$ cat config.mk
export PLATFORM = ihp-sg13g2
export DESIGN_NAME = vga_sync_monitor_flat
export DESIGN_NICKNAME = d
export VERILOG_FILES = /design/src/rtl/vga_sync_monitor_if.sv /design/src/rtl/vga_sync_monitor.sv /design/src/flat_wrapper.sv
export SDC_FILE = /design/constraint.sdc
export NUM_CORES = 1
export LEC_CHECK = 0
export BUFFER_PORTS_ARGS = -buffer_cell sg13g2_buf_1
export CAP_MARGIN = 20
export CORE_ASPECT_RATIO = 0.7
export CORE_MARGIN = 17
export CORE_UTILIZATION = 28
export CTS_CLUSTER_SIZE = 6
export DETAILED_ROUTE_END_ITERATION = 16
export SLEW_MARGIN = 20
export SYNTH_ARGS = -nofsm -noshare
export SYNTH_HDL_FRONTEND = slang
export SYNTH_SLANG_ARGS = --single-unit
export TNS_END_PERCENT = 10
$ cat constraint.sdc
create_clock -name clk_25 -period 2.7 [get_ports clk_25]
set_input_delay 0.675 -clock clk_25 [delete_from_list [all_inputs] [get_ports clk_25]]
set_output_delay 0.675 -clock clk_25 [all_outputs]
set_load 0.05 [all_outputs]
$ cat src/rtl/vga_sync_monitor_if.sv
// Sync inputs and measurement outputs of the VGA sync monitor.
// master drives the syncs (source / loopback side); slave is the monitor.
interface vga_sync_monitor_if;
  logic        h_sync;
  logic        v_sync;
  logic        locked;
  logic        active;
  logic [9:0]  pix_x;
  logic [9:0]  pix_y;
  logic [10:0] line_len;
  logic [9:0]  frame_lines;
  logic        h_err;
  logic        v_err;

  modport master (
    output h_sync, v_sync,
    input  locked, active, pix_x, pix_y, line_len, frame_lines, h_err, v_err
  );

  modport slave (
    input  h_sync, v_sync,
    output locked, active, pix_x, pix_y, line_len, frame_lines, h_err, v_err
  );
endinterface

$ cat src/rtl/vga_sync_monitor.sv
// Receive-side VGA timing monitor: measures h/v sync timing, declares lock after
// consecutive good frames and regenerates pixel coordinates while locked.
module vga_sync_monitor #(
  parameter int unsigned H_TOTAL     = 800,
  parameter int unsigned H_SYNC      = 96,
  parameter int unsigned H_BP        = 48,
  parameter int unsigned H_ACTIVE    = 640,
  parameter int unsigned V_TOTAL     = 521,
  parameter int unsigned V_SYNC      = 2,
  parameter int unsigned V_BP        = 29,
  parameter int unsigned V_ACTIVE    = 480,
  parameter int unsigned LOCK_FRAMES = 2
) (
  input  logic              clk_25,
  input  logic              reset_n,
  vga_sync_monitor_if.slave bus
);

  typedef enum logic [1:0] {SEARCH, VERIFY, LOCKED} state_e;

  localparam logic [11:0] H_TOTAL_L = 12'(H_TOTAL);
  localparam logic [10:0] H_SYNC_L  = 11'(H_SYNC);
  localparam logic [10:0] H_START_L = 11'(H_SYNC + H_BP);
  localparam logic [10:0] H_END_L   = 11'(H_SYNC + H_BP + H_ACTIVE);
  localparam logic [9:0]  V_TOTAL_L = 10'(V_TOTAL);
  localparam logic [9:0]  V_START_L = 10'(V_SYNC + V_BP);
  localparam logic [9:0]  V_END_L   = 10'(V_SYNC + V_BP + V_ACTIVE);
  localparam logic [7:0]  LOCK_L    = 8'(LOCK_FRAMES);

  logic        h_d_q, v_d_q;
  logic [10:0] h_cnt_q, h_cnt_d;
  logic [10:0] hs_w_q, hs_w_d;
  logic        h_seen_q, h_seen_d;
  logic [9:0]  v_cnt_q, v_cnt_d;
  logic        frame_bad_q, frame_bad_d;
  logic [7:0]  good_q, good_d;
  state_e      state_q, state_d;

  logic        locked_q, locked_d;
  logic        active_q, active_d;
  logic [9:0]  pix_x_q, pix_x_d;
  logic [9:0]  pix_y_q, pix_y_d;
  logic [10:0] line_len_q, line_len_d;
  logic [9:0]  frame_lines_q, frame_lines_d;
  logic        h_err_q, h_err_d;
  logic        v_err_q, v_err_d;

  logic        h_fall, h_rise, v_fall;
  logic [11:0] h_len;
  logic        len_viol, width_viol, h_viol;
  logic        count_ok, frame_ok;
  logic [7:0]  good_inc;

  assign h_fall = h_d_q & ~bus.h_sync;
  assign h_rise = ~h_d_q & bus.h_sync;
  assign v_fall = v_d_q & ~bus.v_sync;

  // Line length is compared one bit wider so a saturated counter cannot alias to H_TOTAL.
  assign h_len      = {1'b0, h_cnt_q} + 12'd1;
  assign len_viol   = h_fall & h_seen_q & (h_len != H_TOTAL_L);
  assign width_viol = h_rise & (hs_w_q != H_SYNC_L);
  assign h_viol     = len_viol | width_viol;

  assign count_ok = (v_cnt_q == V_TOTAL_L);
  assign frame_ok = ~frame_bad_q & count_ok;
  assign good_inc = good_q + 8'd1;

  always_comb begin
    // NOTE: every _d gets a default first so no path through this block can infer a latch.
    h_cnt_d       = h_cnt_q;
    hs_w_d        = hs_w_q;
    h_seen_d      = h_seen_q;
    v_cnt_d       = v_cnt_q;
    good_d        = good_q;
    state_d       = state_q;
    line_len_d    = line_len_q;
    frame_lines_d = frame_lines_q;

    if (h_fall) begin
      h_cnt_d    = '0;
      h_seen_d   = 1'b1;
      line_len_d = h_len[10:0];
    end else if (h_cnt_q != '1) begin
      h_cnt_d = h_cnt_q + 11'd1;
    end

    if (h_fall) begin
      hs_w_d = 11'd1;
    end else if (!bus.h_sync && hs_w_q != '1) begin
      hs_w_d = hs_w_q + 11'd1;
    end

    // A v fall wins over a coincident h fall for the line counter only.
    if (v_fall) begin
      v_cnt_d       = '0;
      frame_lines_d = v_cnt_q;
    end else if (h_fall && v_cnt_q != '1) begin
      v_cnt_d = v_cnt_q + 10'd1;
    end

    frame_bad_d = (v_fall ? 1'b0 : frame_bad_q) | h_viol;

    case (state_q)
      SEARCH: begin
        if (v_fall) begin
          state_d = VERIFY;
          good_d  = '0;
        end
      end
      VERIFY: begin
        if (v_fall) begin
          if (frame_ok) begin
            good_d = good_inc;
            if (good_inc >= LOCK_L) state_d = LOCKED;
          end else begin
            good_d = '0;
          end
        end
      end
      LOCKED: begin
        if (h_viol || (v_fall && !count_ok)) state_d = SEARCH;
      end
      default: state_d = SEARCH;
    endcase

    h_err_d  = h_viol;
    v_err_d  = v_fall & ~count_ok & (state_q != SEARCH);
    locked_d = (state_d == LOCKED);

    active_d = locked_d
             && (h_cnt_d >= H_START_L) && (h_cnt_d < H_END_L)
             && (v_cnt_d >= V_START_L) && (v_cnt_d < V_END_L);
    pix_x_d  = active_d ? 10'(h_cnt_d - H_START_L) : '0;
    pix_y_d  = active_d ? (v_cnt_d - V_START_L) : '0;
  end

  // NOTE: sequential state uses non-blocking assignments so every flop samples pre-edge values.
  always_ff @(posedge clk_25 or negedge reset_n) begin
    if (!reset_n) begin
      h_d_q         <= 1'b1;
      v_d_q         <= 1'b1;
      h_cnt_q       <= '0;
      hs_w_q        <= '0;
      h_seen_q      <= 1'b0;
      v_cnt_q       <= '0;
      frame_bad_q   <= 1'b0;
      good_q        <= '0;
      state_q       <= SEARCH;
      locked_q      <= 1'b0;
      active_q      <= 1'b0;
      pix_x_q       <= '0;
      pix_y_q       <= '0;
      line_len_q    <= '0;
      frame_lines_q <= '0;
      h_err_q       <= 1'b0;
      v_err_q       <= 1'b0;
    end else begin
      h_d_q         <= bus.h_sync;
      v_d_q         <= bus.v_sync;
      h_cnt_q       <= h_cnt_d;
      hs_w_q        <= hs_w_d;
      h_seen_q      <= h_seen_d;
      v_cnt_q       <= v_cnt_d;
      frame_bad_q   <= frame_bad_d;
      good_q        <= good_d;
      state_q       <= state_d;
      locked_q      <= locked_d;
      active_q      <= active_d;
      pix_x_q       <= pix_x_d;
      pix_y_q       <= pix_y_d;
      line_len_q    <= line_len_d;
      frame_lines_q <= frame_lines_d;
      h_err_q       <= h_err_d;
      v_err_q       <= v_err_d;
    end
  end

  assign bus.locked      = locked_q;
  assign bus.active      = active_q;
  assign bus.pix_x       = pix_x_q;
  assign bus.pix_y       = pix_y_q;
  assign bus.line_len    = line_len_q;
  assign bus.frame_lines = frame_lines_q;
  assign bus.h_err       = h_err_q;
  assign bus.v_err       = v_err_q;

endmodule

$ cat src/flat_wrapper.sv
// flat-port wrapper written by rule: the top's interface ports become plain ports
module vga_sync_monitor_flat 
#(
  parameter int unsigned H_TOTAL     = 800,
  parameter int unsigned H_SYNC      = 96,
  parameter int unsigned H_BP        = 48,
  parameter int unsigned H_ACTIVE    = 640,
  parameter int unsigned V_TOTAL     = 521,
  parameter int unsigned V_SYNC      = 2,
  parameter int unsigned V_BP        = 29,
  parameter int unsigned V_ACTIVE    = 480,
  parameter int unsigned LOCK_FRAMES = 2
)
  (clk_25, reset_n, bus_h_sync, bus_v_sync, bus_locked, bus_active, bus_pix_x, bus_pix_y, bus_line_len, bus_frame_lines, bus_h_err, bus_v_err);
  vga_sync_monitor_if bus_i ();
  input  logic clk_25;
  input  logic reset_n;
  input wire logic [$bits(bus_i.h_sync)-1:0] bus_h_sync;
  input wire logic [$bits(bus_i.v_sync)-1:0] bus_v_sync;
  output wire logic [$bits(bus_i.locked)-1:0] bus_locked;
  output wire logic [$bits(bus_i.active)-1:0] bus_active;
  output wire logic [$bits(bus_i.pix_x)-1:0] bus_pix_x;
  output wire logic [$bits(bus_i.pix_y)-1:0] bus_pix_y;
  output wire logic [$bits(bus_i.line_len)-1:0] bus_line_len;
  output wire logic [$bits(bus_i.frame_lines)-1:0] bus_frame_lines;
  output wire logic [$bits(bus_i.h_err)-1:0] bus_h_err;
  output wire logic [$bits(bus_i.v_err)-1:0] bus_v_err;
  assign bus_i.h_sync = bus_h_sync;
  assign bus_i.v_sync = bus_v_sync;
  assign bus_locked = bus_i.locked;
  assign bus_active = bus_i.active;
  assign bus_pix_x = bus_i.pix_x;
  assign bus_pix_y = bus_i.pix_y;
  assign bus_line_len = bus_i.line_len;
  assign bus_frame_lines = bus_i.frame_lines;
  assign bus_h_err = bus_i.h_err;
  assign bus_v_err = bus_i.v_err;
  vga_sync_monitor #(.H_TOTAL(H_TOTAL), .H_SYNC(H_SYNC), .H_BP(H_BP), .H_ACTIVE(H_ACTIVE), .V_TOTAL(V_TOTAL), .V_SYNC(V_SYNC), .V_BP(V_BP), .V_ACTIVE(V_ACTIVE), .LOCK_FRAMES(LOCK_FRAMES)) u_core (.clk_25(clk_25), .reset_n(reset_n), .bus(bus_i));
endmodule
**Word-level counts from Yosys, hierarchy flattened**

Index checks and enable logic that the tools add are counted.

- Add/subtract/negate cells: 7
- Multipliers: 0
- Divide/modulo/power cells: 0
- Order comparisons: 5
- Equality and inequality tests: 11
- Shift operators: 0
- Muxes and demuxes: 19
- Bitwise operators: 16
- Reductions and logical operators: 15

Operator list:

| kind | count |
|---|---|
| two-way mux 11 bit | 4 |
| two-way mux 10 bit | 4 |
| two-way mux 8 bit | 3 |
| adder 11 x 1 -> 11 bit (second input constant) | 2 |
| != test 11 bit (second input constant) | 2 |
| case mux 8 bit (2 select lines) | 1 |
| adder 11 x 1 -> 12 bit (second input constant) | 1 |
| != test 12 x 10 -> 1 bit (second input constant) | 1 |
| greater-or-equal comparator 11 x 8 -> 1 bit (second input constant) | 1 |
| less-than comparator 11 x 10 -> 1 bit (second input constant) | 1 |
| != test 11 x 7 -> 1 bit (second input constant) | 1 |
| adder 10 x 1 -> 10 bit (second input constant) | 1 |
| == test 10 bit (second input constant) | 1 |
| greater-or-equal comparator 10 x 5 -> 1 bit (second input constant) | 1 |
| less-than comparator 10 x 9 -> 1 bit (second input constant) | 1 |
| two-way mux 2 bit | 5 |
| != test 10 bit (second input constant) | 1 |
| subtractor 10 x 5 -> 10 bit (second input constant) | 1 |
| subtractor 10 x 8 -> 10 bit (second input constant) | 1 |
| AND 1 bit | 9 |
| adder 8 x 1 -> 8 bit (second input constant) | 1 |
| greater-or-equal comparator 8 x 2 -> 1 bit (second input constant) | 1 |
| logical AND 1 bit | 7 |
| case mux 2 bit (3 select lines) | 1 |
| 11 further kinds | 21 |

- Register bits after elaboration: 91
- Bits in latches: 0
- Bits in writable memories: 0
- Bits in read-only memories: 0
- Bits of input ports: 4
- Output and inout port bits: 45
- Logic and storage cells: 90
- Memories kept: 0

**Logic depth before layout (Yosys ltp)**

Gate-level depths: netlist of run 1.

- Depth after elaboration: 14
- Gate-level depth with buffers: 12
- Depth with buffers taken out: 7

**Least setup slack after synthesis of run 1**

Ideal clock, no wire load.

- Path type: in2reg
- Start point: input bus_v_sync
- End point: register u_core.pix_y_q[4] (netlist: u_core.bus.pix_y[4])
- Library setup time: 120 ps
- Arrival time: 1,817 ps
- Data required time: 2,580 ps
- Setup slack: 764 ps
- Stages: 11
- Path buffers: 4
- Cell sequence: or3_1 > buf_1 > nor2_1 > nand3b_1 > buf_2 > or2_1 > a221oi_1 > nand3_1 > buf_4 > buf_16 > nor2_2

- Longest elaborated chain between the ends: 12
- Elaborated cells on any way between the ends: 18
- Those cells by class: 1 x add/sub; 2 x order compare; 1 x eq/ne; 6 x mux; 2 x bitwise; 6 x reduce/logical

RTL lines:

| what | line | text |
|---|---|---|
| start: declaration | flat_wrapper.sv:19 | `input wire logic [$bits(bus_i.v_sync)-1:0] bus_v_sync;` |
| inverter 1 bit * | vga_sync_monitor.sv:56 | `assign v_fall = v_d_q & ~bus.v_sync;` |
| AND 1 bit * | vga_sync_monitor.sv:56 |  |
| logical AND 1 bit | vga_sync_monitor.sv:121 | `if (h_viol \|\| (v_fall && !count_ok)) state_d = SEARCH;` |
| logical OR 1 bit | vga_sync_monitor.sv:121 |  |
| two-way mux 2 bit | vga_sync_monitor.sv:121 |  |
| case mux 2 bit (3 select lines) | vga_sync_monitor.sv:103 | `case (state_q)` |
| == test 2 bit | vga_sync_monitor.sv:128 | `locked_d = (state_d == LOCKED);` |
| logical AND 1 bit (2 in a row) | vga_sync_monitor.sv:131 | `&& (h_cnt_d >= H_START_L) && (h_cnt_d < H_END_L)` |
| logical AND 1 bit (2 in a row) | vga_sync_monitor.sv:132 | `&& (v_cnt_d >= V_START_L) && (v_cnt_d < V_END_L);` |
| two-way mux 10 bit * | vga_sync_monitor.sv:134 | `pix_y_d = active_d ? (v_cnt_d - V_START_L) : '0;` |
| via u_core.pix_y_d[4] | vga_sync_monitor.sv:42 | `logic [9:0] pix_y_q, pix_y_d;` |
| end signal: assignment | vga_sync_monitor.sv:170 | `pix_y_q <= pix_y_d;` |
| end: declaration | vga_sync_monitor.sv:42 |  |

Mark *: on every way through the listed nets, which the timed path passes. The rest lies on a longest branch.
A chain may end at the register's enable or synchronous reset.

**Worst setup path after layout of run 1**

- Start point: input bus_h_sync
- End point: register u_core.pix_x_q[6] (netlist: u_core.bus.pix_x[6])

- Longest elaborated chain between the ends: 14
- Elaborated cells on any way between the ends: 25
- Those cells by class: 1 x add/sub; 4 x order compare; 1 x eq/ne; 6 x mux; 7 x bitwise; 6 x reduce/logical

RTL lines:

| what | line | text |
|---|---|---|
| start: declaration | flat_wrapper.sv:18 | `input wire logic [$bits(bus_i.h_sync)-1:0] bus_h_sync;` |
| inverter 1 bit | vga_sync_monitor.sv:54 | `assign h_fall = h_d_q & ~bus.h_sync;` |
| AND 1 bit | vga_sync_monitor.sv:54 |  |
| AND 1 bit (2 in a row) | vga_sync_monitor.sv:60 | `assign len_viol = h_fall & h_seen_q & (h_len != H_TOTAL_L);` |
| OR 1 bit | vga_sync_monitor.sv:62 | `assign h_viol = len_viol \| width_viol;` |
| logical OR 1 bit | vga_sync_monitor.sv:121 |  |
| two-way mux 2 bit | vga_sync_monitor.sv:121 |  |
| case mux 2 bit (3 select lines) | vga_sync_monitor.sv:103 |  |
| == test 2 bit | vga_sync_monitor.sv:128 |  |
| logical AND 1 bit (2 in a row) | vga_sync_monitor.sv:131 |  |
| logical AND 1 bit (2 in a row) | vga_sync_monitor.sv:132 |  |
| two-way mux 10 bit * | vga_sync_monitor.sv:133 | `pix_x_d = active_d ? 10'(h_cnt_d - H_START_L) : '0;` |
| via u_core.pix_x_d[6] | vga_sync_monitor.sv:41 | `logic [9:0] pix_x_q, pix_x_d;` |
| end signal: assignment | vga_sync_monitor.sv:169 | `pix_x_q <= pix_x_d;` |
| end: declaration | vga_sync_monitor.sv:41 |  |

Marked as above.

==> results of run 1 <==
[where the power goes]
| part | switching (W) | internal (W) |
|---|---|---|
| registers | 0.0000359 | 0.00187 |
| logic | 0.000161 | 0.0000775 |
| clock network | 0.000407 | 0.000894 |
| total | 0.000604 | 0.00284 |
[worst max path at each step]
stage	startpoint	endpoint	slack (ns)	depth (start not counted)
2_1_floorplan	bus_v_sync	u_core.bus.pix_y[4]$_DFF_PN0_	0.76	11
3_3_place_gp	bus_h_sync	u_core.bus.pix_x[6]$_DFF_PN0_	0.36	10
3_5_place_dp	bus_h_sync	u_core.bus.pix_x[6]$_DFF_PN0_	0.33	11
4_1_cts	bus_h_sync	u_core.bus.pix_x[6]$_DFF_PN0_	0.65	11
5_1_grt	bus_h_sync	u_core.bus.pix_x[9]$_DFF_PN0_	0.47	11
6_report	bus_h_sync	u_core.bus.pix_x[6]$_DFF_PN0_	0.61	11
[metrics by stage]
step	cell area, sq um	setup slack (ns)	utilization (%)
5_1_grt	9200	0.468	32.3
3_5_place_dp	8410	0.332	29.5
6_report	9200	0.606	32.3
2_1_floorplan	8160	0.764	-
4_1_cts	9200	0.651	32.3
3_3_place_gp	8410	0.359	29.5
[layout make-up]
cell class                      instances  area, sq um  area share [%]
Clock buffer                           17          749            8.15
Tie cell                                1         7.26          0.0789
Timing Repair Buffer                   89          648            7.04
Inverter                               23          125            1.36
Sequential cell                        89         4360            47.4
Multi-Input combinational cell        321         3270            35.5
Clock inverter                          7         38.1           0.414
[metal layers]
metal | GRT usage (%) | up-vias | wire length (um) | part of all wire, %
Metal5 | 0 | - | 6 | 0.040
Metal2 | 11.9 | 1626 | 7650 | 51
Metal4 | 0 | 3 | 282 | 1.9
Metal3 | 8.17 | 78 | 7010 | 47
Metal1 | - | 1819 | - | -
[state kept, by name, summed over array words and instances, names as in the netlist]
| name | flops |
|---|---|
| u_core.bus.line_len | 11 |
| u_core.h_cnt_q | 11 |
| u_core.hs_w_q | 11 |
| u_core.bus.frame_lines | 10 |
| u_core.bus.pix_x | 10 |
| u_core.v_cnt_q | 10 |
| u_core.bus.pix_y | 9 |
| u_core.good_q | 8 |
| u_core.bus.active | 1 |
| u_core.bus.h_err | 1 |
| u_core.bus.locked | 1 |
| u_core.bus.v_err | 1 |
| u_core.frame_bad_q | 1 |
| u_core.h_d_q | 1 |
| u_core.h_seen_q | 1 |
| u_core.state_q | 1 |
| u_core.v_d_q | 1 |
[cell families (layout without fill, tap and decap cells)]
group	count (synthesis)	count (layout)	synth area share, %
AND/OR/NAND/NOR	193	193	21.9
AO/OA/AOI/OAI	90	90	10.9
flip-flops	89	89	53.5
buffers and inverters	62	136	6.39
XOR/XNOR	27	27	4.81
multiplexers	11	11	2.45
other	1	1	0.0890
[synth_stat cells (all sizes together)]
cell    instances  area share, %
and4            9            1.6
or4             2           0.36
a21oi          28            3.1
and3            9            1.4
tielo           1          0.089
nor2b           7           0.96
buf            39            4.8
nor2           46            4.4
nor3           16            1.9
nor4            7            1.1
a21o            8            1.3
nand2          45            4.0
mux2           11            2.4
and2           12            1.3
o21ai          42            4.7
inv            23            1.5
dfrbpq         89             53
xor2            9            1.6
nand2b          6           0.67
xnor2          18            3.2
nand4          12            1.6
a221oi          6            1.1
nand3b          4           0.62
nand3          12            1.3
a22oi           6           0.80
or3             1           0.16
or2             5           0.56
[worst register-to-register path, delay by kind of cell (launching register included)]
family / cells / stage delay, ns
buffers and inverters: 2 / 0.30
AOI/OAI and AO/OA: 1 / 0.20
DFF: 1 / 0.24
and+or+nand+nor: 6 / 1.08
==> results.sh, run 1 <==
export IMPL_status="finished, violations left"
export IMPL_violations="max-fanout violations"
export IMPL_crit_arrival_ns=2.27
export IMPL_cap_violations=0
export IMPL_wl_per_cell_um=27.3
export IMPL_fillers=1856
export IMPL_ir_drop_v=0.00401
export IMPL_hold_path_depth=2
export IMPL_final_cell_mix="89 x dfrbpq_1, 88 x buf_1, 45 x nand2_1"
export IMPL_critPathRequiredTime_ns=2.87
export IMPL_setup_viol=0
export IMPL_seq_area_frac_synth_pct=53.5
export IMPL_h_tree_depth=4
export IMPL_drive_above_1_share_pct=5.67
export IMPL_total_power_w=0.00345
export IMPL_slowest_delay_ns=0.21
export IMPL_slowest_stage="nor2_1"
export IMPL_start_kind="input port"
export IMPL_gp_congestion=0.475
export IMPL_place_inst=523
export IMPL_rsz0062_at_grt="false"
export IMPL_clock_path_buffers=2
export IMPL_maxSlewHeadroom_pct=87.1
export IMPL_slew_violations=0
export IMPL_finalWirelength_um=14900
export IMPL_finalClockSkew_ns=0.00524
export IMPL_num_antenna_cells=0
export IMPL_regToRegStartpoint="u_core.v_cnt_q[9]$_DFF_PN0_"
export IMPL_critPathBufInv=4
export IMPL_path_cells="buf_1 > nor2_1 > buf_1 > nand4_1 > mux2_1 > a22oi_1 > nand3b_1 > nand3_1 > buf_2 > buf_1 > a21oi_1"
export IMPL_num_rows=37
export IMPL_start_util_pct=28.7
export IMPL_vias=3526
export IMPL_drt_first_pass_iters=4
export IMPL_final_antenna_net_count=0
export IMPL_place_hpwl_um=11600
export IMPL_cts_tree="built"
export IMPL_min_to="u_core.bus.line_len[4]$_DFFE_PN0P_"
export IMPL_cts_resized=0
export IMPL_min_from="u_core.bus.line_len[4]$_DFFE_PN0P_"
export IMPL_holdWs_ns=0.281
export IMPL_dieArea_sq_um=42100
export IMPL_core_area_sq_um=28500
export IMPL_drv_fanout=1
export IMPL_leakage_nw=1250
export IMPL_fin_crit_sh_pct=77.6
export IMPL_die_x_um=238
export IMPL_grt_max_degree=17
export IMPL_cts_sinks=89
export IMPL_reg2reg_to="u_core.bus.pix_x[9]$_DFF_PN0_"
export IMPL_ctsHoldBuffers=0
export IMPL_crit_type="input port to flop"
export IMPL_setup_tns_ns=0
export IMPL_ff2ff_setup_slack_ns=0.74
export IMPL_area_delta_synth_final_pct=12.7
export IMPL_r2r_worst_path_cells=9
export IMPL_yosysUniqueCellTypes=36
export IMPL_instances_no_fill=547
export IMPL_cellPowerDensity_nw_per_um2=375
export IMPL_drc_errors=0
export IMPL_syn_inst=473
export IMPL_grt_pass1_vias=3617
export IMPL_postCtsSetupBuffers=0
export IMPL_synth_area_per_cell_sq_um=17.2
export IMPL_synth_nets=477
export IMPL_min_period_ns=2.09
export IMPL_ys_warn_count=1
export IMPL_grt_ovfl_total=0
export IMPL_cp_max_fo=8
export IMPL_vias_per_cell=6.45
export IMPL_mappedNetlistArea_sq_um=8160
export IMPL_cts_root_buffer="buf_8"
export IMPL_end_kind="flop"
export IMPL_critPathTopFamily="buffers and inverters"
export IMPL_antenna_found_initial=0
export IMPL_clk_latency_ns=0.30
export IMPL_ys_ff_latch=89
export IMPL_drt_initial_drc_count=230
export IMPL_finalHoldViolCount=0
export IMPL_numCtsBuffers=17
export IMPL_track_usage_pct=4.90
export IMPL_cp_common_cell="buf_1"
export IMPL_hp_class="flop to flop"
export IMPL_tightestPinTransition_ns=0.324
export IMPL_portBuffers=47
export IMPL_num_tap_cells=0
export IMPL_grt_pass1_wl_um=23800
export IMPL_die_y_um=177
export IMPL_clk_pin_slew_ns=0.03
export IMPL_fin_nets=546
export IMPL_max_clock_freq_mhz=478
export IMPL_final_common_cell="dfrbpq_1"
export IMPL_ios=49
Power figures use the tool's default switching activity.
==> inputs of run 2 (changes only) <==
- clock period: 2.7 -> 1.7 ns (I/O delays scaled with it)
==> run 2 against run 1 <==
Largest cell class unchanged. Worst hold slack improved by 0.0030 ns. Critical endpoint is now u_core.bus.pix_y[1]$_DFF_PN0_. The run still ends with max-fanout violations unresolved. Clock-buffer cell count did not move. Clock power grew 59%. Sequential share of layout area decreased by 2.4 points. Die area did not move. Critical path depth decreased by 2. First-iteration DRC count down 47%. Core utilization rose by 1.8 points. Highest routed layer is now Metal4. Register-to-register slack got worse by 0.69 ns.
==> results.sh, run 2 (synthesized netlist as in run 1, its figures left out) <==
export IMPL_finalClockSkew_ns=0.00297
export IMPL_grt_pass1_vias=3749
export IMPL_die_x_um=238
export IMPL_cap_violations=0
export IMPL_min_period_ns=1.65
export IMPL_start_kind="flop"
export IMPL_r2r_worst_path_cells=9
export IMPL_clkPwrFrac_pct=37.5
export IMPL_dieArea_sq_um=42100
export IMPL_vias_per_cell=6.07
export IMPL_final_common_cell="buf_1"
export IMPL_drt_first_pass_iters=4
export IMPL_rsz0062_at_grt="true"
export IMPL_portBuffers=47
export IMPL_vias=3630
export IMPL_cts_tree="built"
export IMPL_grt_ovfl_total=0
export IMPL_hold_path_depth=2
export IMPL_num_antenna_cells=0
export IMPL_hp_class="flop to flop"
export IMPL_cts_root_buffer="buf_8"
export IMPL_ir_drop_v=0.00761
export IMPL_max_clock_freq_mhz=608
export IMPL_min_from="u_core.bus.line_len[10]$_DFFE_PN0P_"
export IMPL_critPathRequiredTime_ns=1.87
export IMPL_clk_pin_slew_ns=0.03
export IMPL_fin_util_pct=34.1
export IMPL_grt_pass1_wl_um=24100
export IMPL_leakage_nw=1220
export IMPL_setup_viol=0
export IMPL_clk_latency_ns=0.29
export IMPL_clock_path_buffers=2
export IMPL_final_cell_mix="125 x buf_1, 85 x dfrbpq_1, 45 x nand2_1"
export IMPL_grt_max_degree=17
export IMPL_reg2reg_to="u_core.bus.pix_y[1]$_DFF_PN0_"
export IMPL_drt_initial_drc_count=122
export IMPL_comb_power_share_pct=7.4
export IMPL_ff2ff_setup_slack_ns=0.05
export IMPL_min_to="u_core.bus.line_len[10]$_DFFE_PN0P_"
export IMPL_regToRegStartpoint="u_core.h_cnt_q[8]$_DFF_PN0_"
export IMPL_end_kind="flop"
export IMPL_die_y_um=177
export IMPL_start_util_pct=28.7
export IMPL_core_area_sq_um=28500
export IMPL_num_rows=37
export IMPL_drv_fanout=1
export IMPL_finalWirelength_um=15300
export IMPL_final_antenna_net_count=0
export IMPL_fin_nets=597
export IMPL_finalHoldViolCount=0
export IMPL_numCtsBuffers=17
export IMPL_cts_sinks=89
export IMPL_area_delta_synth_final_pct=19.0
export IMPL_tightestPinTransition_ns=0.293
export IMPL_status="finished, violations left"
export IMPL_ios=49
export IMPL_metal2_length_um=7600
export IMPL_cp_max_fo=7
export IMPL_maxSlewHeadroom_pct=88.3
export IMPL_cellPowerDensity_nw_per_um2=569
export IMPL_antenna_found_initial=0
export IMPL_ctsHoldBuffers=0
export IMPL_wl_metal3_um=7520
export IMPL_gp_congestion=0.478
export IMPL_place_inst=568
export IMPL_h_tree_depth=4
export IMPL_crit_type="flop to flop"
export IMPL_p_switching_w=0.000975
export IMPL_num_tap_cells=0
export IMPL_track_usage_pct=4.98
export IMPL_place_hpwl_um=12000
export IMPL_drc_errors=0
export IMPL_intPower_w=0.00454
export IMPL_power_sequential_fraction_pct=55.1
export IMPL_wl_per_cell_um=25.7
export IMPL_drive_above_1_share_pct=9.70
export IMPL_fin_crit_sh_pct=96.8
export IMPL_slew_violations=0
export IMPL_metal4_length_um=228
export IMPL_power_switching_share_pct=17.7
export IMPL_crit_arrival_ns=1.82
export IMPL_violations="max-fanout violations"
export IMPL_instances_no_fill=598
==> run 2: cell count changes in the layout (fill, tap and decap cells not counted), moves of 4 or more <==
cell | before | now
buf_1 | 88 | 125
buf_2 | 1 | 10
buf_8 | 1 | 5
dfrbpq_1 | 89 | 85
dfrbpq_2 | 0 | 4
==> run 2: timing repair <==
action,4_1_cts,5_1_grt
endpoints found under the setup margin,1,19
pin swaps,2,9
setup buffers,0,6
gates resized for setup,0,19
==> run 2: power by group through the flow <==
stage	sequential [W]	combinational [W]	clock (W)
3_3_place_gp	0.00305	0.000388	0
4_1_cts	0.00303	0.000397	0.00211
5_1_grt	0.00305	0.000447	0.00220
2_1_floorplan	0.00313	0.000198	0
3_5_place_dp	0.00306	0.000394	0
6_report	0.00304	0.000408	0.00207
==> run 2: cell type report <==
cell class / count / area, sq um
clock buffers: 17 / 749
clock inverters: 7 / 38.1
fillers: 1839 / 18800
inverters: 23 / 127
multi-input cells: 321 / 3310
tie cells: 1 / 7.26
flip-flops and latches: 89 / 4370
repair buffers: 140 / 1110
==> run 2: worst max-delay path, cell delays in order, from the launching register on <==
cell	delay, ns
dfrbpq_1	0.23
nand2_1	0.12
nor4_2	0.16
a21o_2	0.15
nand4_1	0.18
a221oi_1	0.23
nand3_1	0.18
buf_8	0.14
buf_8	0.08
nor2_2	0.05
==> run 2: metal layers <==
layer | share of wire (%) | track usage, % | vias up
Metal5 | 0 | 0 | -
Metal2 | 50 | 11.3 | 1653
Metal3 | 49 | 8.90 | 55
Metal1 | - | - | 1922
Metal4 | 1.5 | 0 | 0
==> run 2: stage by stage <==
step / worst slack [ns] / cell area (sq um) / setup TNS (ns) / hold slack, ns / power (W)
final: 0.0542 / 9700 / 0 / 0.284 / 0.00552
after global routing: -0.0907 / 9700 / -1.16 / 0.299 / 0.00570
after CTS: 0.0111 / 9580 / 0 / 0.285 / 0.00554
after detailed placement: -0.120 / 8790 / -1.18 / 0.276 / 0.00346
after global placement: -0.148 / 8790 / -1.38 / 0.272 / 0.00344
after floorplan: 0.0136 / 8160 / 0 / 0.263 / 0.00333
==> run 2: how the worst max path moves through the flow <==
| stage | from | to | cells after the start | slack (ns) |
|---|---|---|---|---|
| after global placement | bus_h_sync | u_core.bus.pix_x[9]$_DFF_PN0_ | 10 | -0.15 |
| final | u_core.h_cnt_q[8]$_DFF_PN0_ | u_core.bus.pix_y[1]$_DFF_PN0_ | 9 | 0.05 |
| after floorplan | bus_v_sync | u_core.bus.pix_y[4]$_DFF_PN0_ | 11 | 0.01 |
| after CTS | u_core.v_cnt_q[5]$_DFF_PN0_ | u_core.bus.pix_x[9]$_DFF_PN0_ | 9 | 0.01 |
| after detailed placement | bus_h_sync | u_core.bus.pix_x[9]$_DFF_PN0_ | 10 | -0.12 |
| after global routing | u_core.h_cnt_q[5]$_DFF_PN0_ | u_core.bus.pix_y[1]$_DFF_PN0_ | 9 | -0.09 |
==> inputs of run 3 (changes only) <==
- CAP_MARGIN: 20 -> unset
- CORE_MARGIN: 17 -> unset
==> run 3 against run 2 <==
The run still ends with max-fanout violations unresolved. Critical path depth did not move. Worst hold slack got worse by 0.0044 ns. Routed wire length rose by 0.66%. Register-to-register slack improved by 0.03 ns. Worst setup slack improved by 0.025 ns. Via count rose by 1.1%. Power fell by 0.21%. Clock-buffer cell count did not move. Maximum frequency rose by 1.5%. Final area rose by 0.13%. Critical endpoint is now u_core.bus.pix_x[2]$_DFF_PN0_.
==> results.sh, run 3 (synthesized netlist as in run 1, its figures left out) <==
export IMPL_path_cells="nand4_1 > nor2_2 > a21o_2 > nand4_1 > a221oi_1 > nand3_1 > buf_4 > buf_2 > nor2b_2"
export IMPL_cp_max_fo=7
export IMPL_fillers=1842
export IMPL_slowest_delay_ns=0.22
export IMPL_h_tree_depth=4
export IMPL_leakage_nw=1220
export IMPL_final_common_cell="buf_1"
export IMPL_fin_crit_sh_pct=95.3
export IMPL_ios=49
export IMPL_crit_arrival_ns=1.80
export IMPL_grt_pass1_wl_um=24600
export IMPL_clk_pin_slew_ns=0.03
export IMPL_num_antenna_cells=0
export IMPL_hp_class="flop to flop"
export IMPL_globalRoutemetal2Util_pct=11.7
export IMPL_cellPowerDensity_nw_per_um2=567
export IMPL_slowest_stage="a221oi_1"
export IMPL_setup_ws_ns=0.0792
export IMPL_maxSlewHeadroom_pct=87.0
export IMPL_end_kind="flop"
export IMPL_drt_first_pass_iters=4
export IMPL_finalWirelength_um=15400
export IMPL_grt_pass1_vias=3858
export IMPL_cp_common_cell="nand4_1"
export IMPL_start_kind="flop"
export IMPL_num_rows=37
export IMPL_area_delta_synth_final_pct=19.1
export IMPL_violations="max-fanout violations"
export IMPL_track_usage_pct=5.04
export IMPL_start_util_pct=28.7
export IMPL_dieArea_sq_um=42500
export IMPL_core_area_sq_um=28500
export IMPL_drc_errors=0
export IMPL_wl_per_cell_um=25.7
export IMPL_ctsHoldBuffers=0
export IMPL_numCtsBuffers=17
export IMPL_crit_type="flop to flop"
export IMPL_die_x_um=239
export IMPL_grt_ovfl_total=0
export IMPL_clock_path_buffers=2
export IMPL_critPathRequiredTime_ns=1.88
export IMPL_fin_nets=599
export IMPL_drt_initial_drc_count=209
export IMPL_clk_latency_ns=0.30
export IMPL_grt_busiest_layer="Metal2"
export IMPL_vias=3669
export IMPL_final_cell_mix="122 x buf_1, 84 x dfrbpq_1, 45 x nand2_1"
export IMPL_final_antenna_net_count=0
export IMPL_gp_congestion=0.483
export IMPL_portBuffers=47
export IMPL_critPathBufInv=2
export IMPL_finalClockSkew_ns=0.00655
export IMPL_place_hpwl_um=12200
export IMPL_die_y_um=178
export IMPL_antenna_found_initial=0
export IMPL_tightestPinTransition_ns=0.326
export IMPL_cts_sinks=89
export IMPL_status="finished, violations left"
export IMPL_finalHoldViolCount=0
export IMPL_cts_tree="built"
export IMPL_cap_violations=0
export IMPL_num_tap_cells=0
export IMPL_setup_tns_ns=0
export IMPL_critPathTopFamily="simple AND/OR/NAND/NOR gates"
export IMPL_min_period_ns=1.62
export IMPL_rsz0062_at_grt="true"
export IMPL_place_ws_ns=-0.136
export IMPL_drv_fanout=1
export IMPL_cts_root_buffer="buf_8"
export IMPL_grtUsagemetal4_pct=0
export IMPL_slew_violations=0
export IMPL_max_clock_freq_mhz=617
export IMPL_drive_above_1_share_pct=10.2
export IMPL_register_area_sq_um=4370
export IMPL_setup_viol=0
export IMPL_grt_max_degree=17
export IMPL_grt_util_metal3_pct=8.80
export IMPL_vias_per_cell=6.12
export IMPL_ir_drop_v=0.0132
export IMPL_multi_input_area_sq_um=3300
## run 3: path summary, 6_finish.rpt
kind	startpoint	end	slack [ns]	cells after the start
min in group asynchronous	reset_n	u_core.good_q[4]$_DFFE_PN0P_	0.51	1
worst min-delay path	u_core.bus.line_len[0]$_DFFE_PN0P_	u_core.bus.line_len[0]$_DFFE_PN0P_	0.28	2
max in group asynchronous	reset_n	u_core.bus.pix_x[3]$_DFF_PN0_	0.80	3
worst min register to register	u_core.bus.line_len[0]$_DFFE_PN0P_	u_core.bus.line_len[0]$_DFFE_PN0P_	0.28	2
worst max register to register	u_core.h_cnt_q[3]$_DFF_PN0_	u_core.bus.pix_x[2]$_DFF_PN0_	0.08	9
worst max-delay path	u_core.h_cnt_q[3]$_DFF_PN0_	u_core.bus.pix_x[2]$_DFF_PN0_	0.08	9
## run 3: cell type report
cell class                      instances  area share (%)
Clock buffer                           17            7.71
Multi-Input combinational cell        321            33.9
Tie cell                                1          0.0747
Timing Repair Buffer                  142            11.6
Clock inverter                          7           0.392
Sequential cell                        89            45.0
Inverter                               23            1.31
## run 3: report_power, final
| group | total, W | internal, W | switching, W |
|---|---|---|---|
| registers | 0.00303 | 0.00298 | 0.0000557 |
| clock network | 0.00208 | 0.00142 | 0.000655 |
| logic | 0.000397 | 0.000140 | 0.000257 |
## run 3: timing repair
action | CTS | global route
setup buffers | 1 | 6
gates resized for setup | 0 | 15
pin swaps | 1 | 10
endpoints found under the setup margin | 14 | 19
## run 3: worst min-delay path: stages, from the launching register on
cell and delay, ns:
dfrbpq_1 0.17, nand2_1 0.03, o21ai_1 0.04
## run 3: layer usage
| layer | up-vias | routed length (um) |
|---|---|---|
| Metal5 | - | 0 |
| Metal4 | 0 | 313 |
| Metal3 | 70 | 7590 |
| Metal2 | 1666 | 7540 |
| Metal1 | 1933 | - |
## run 3: per-stage QoR
step           total power, W  cells  area [sq um]  hold WS [ns]  utilization (%)
3_5_place_dp          0.00345    569          8830         0.275             31.0
6_report              0.00551    600          9710         0.280             34.1
5_1_grt               0.00568    600          9710         0.297             34.1
4_1_cts               0.00554    594          9620         0.283             33.8
2_1_floorplan         0.00333    473          8160         0.263                -
3_3_place_gp          0.00344    569          8830         0.269             31.0
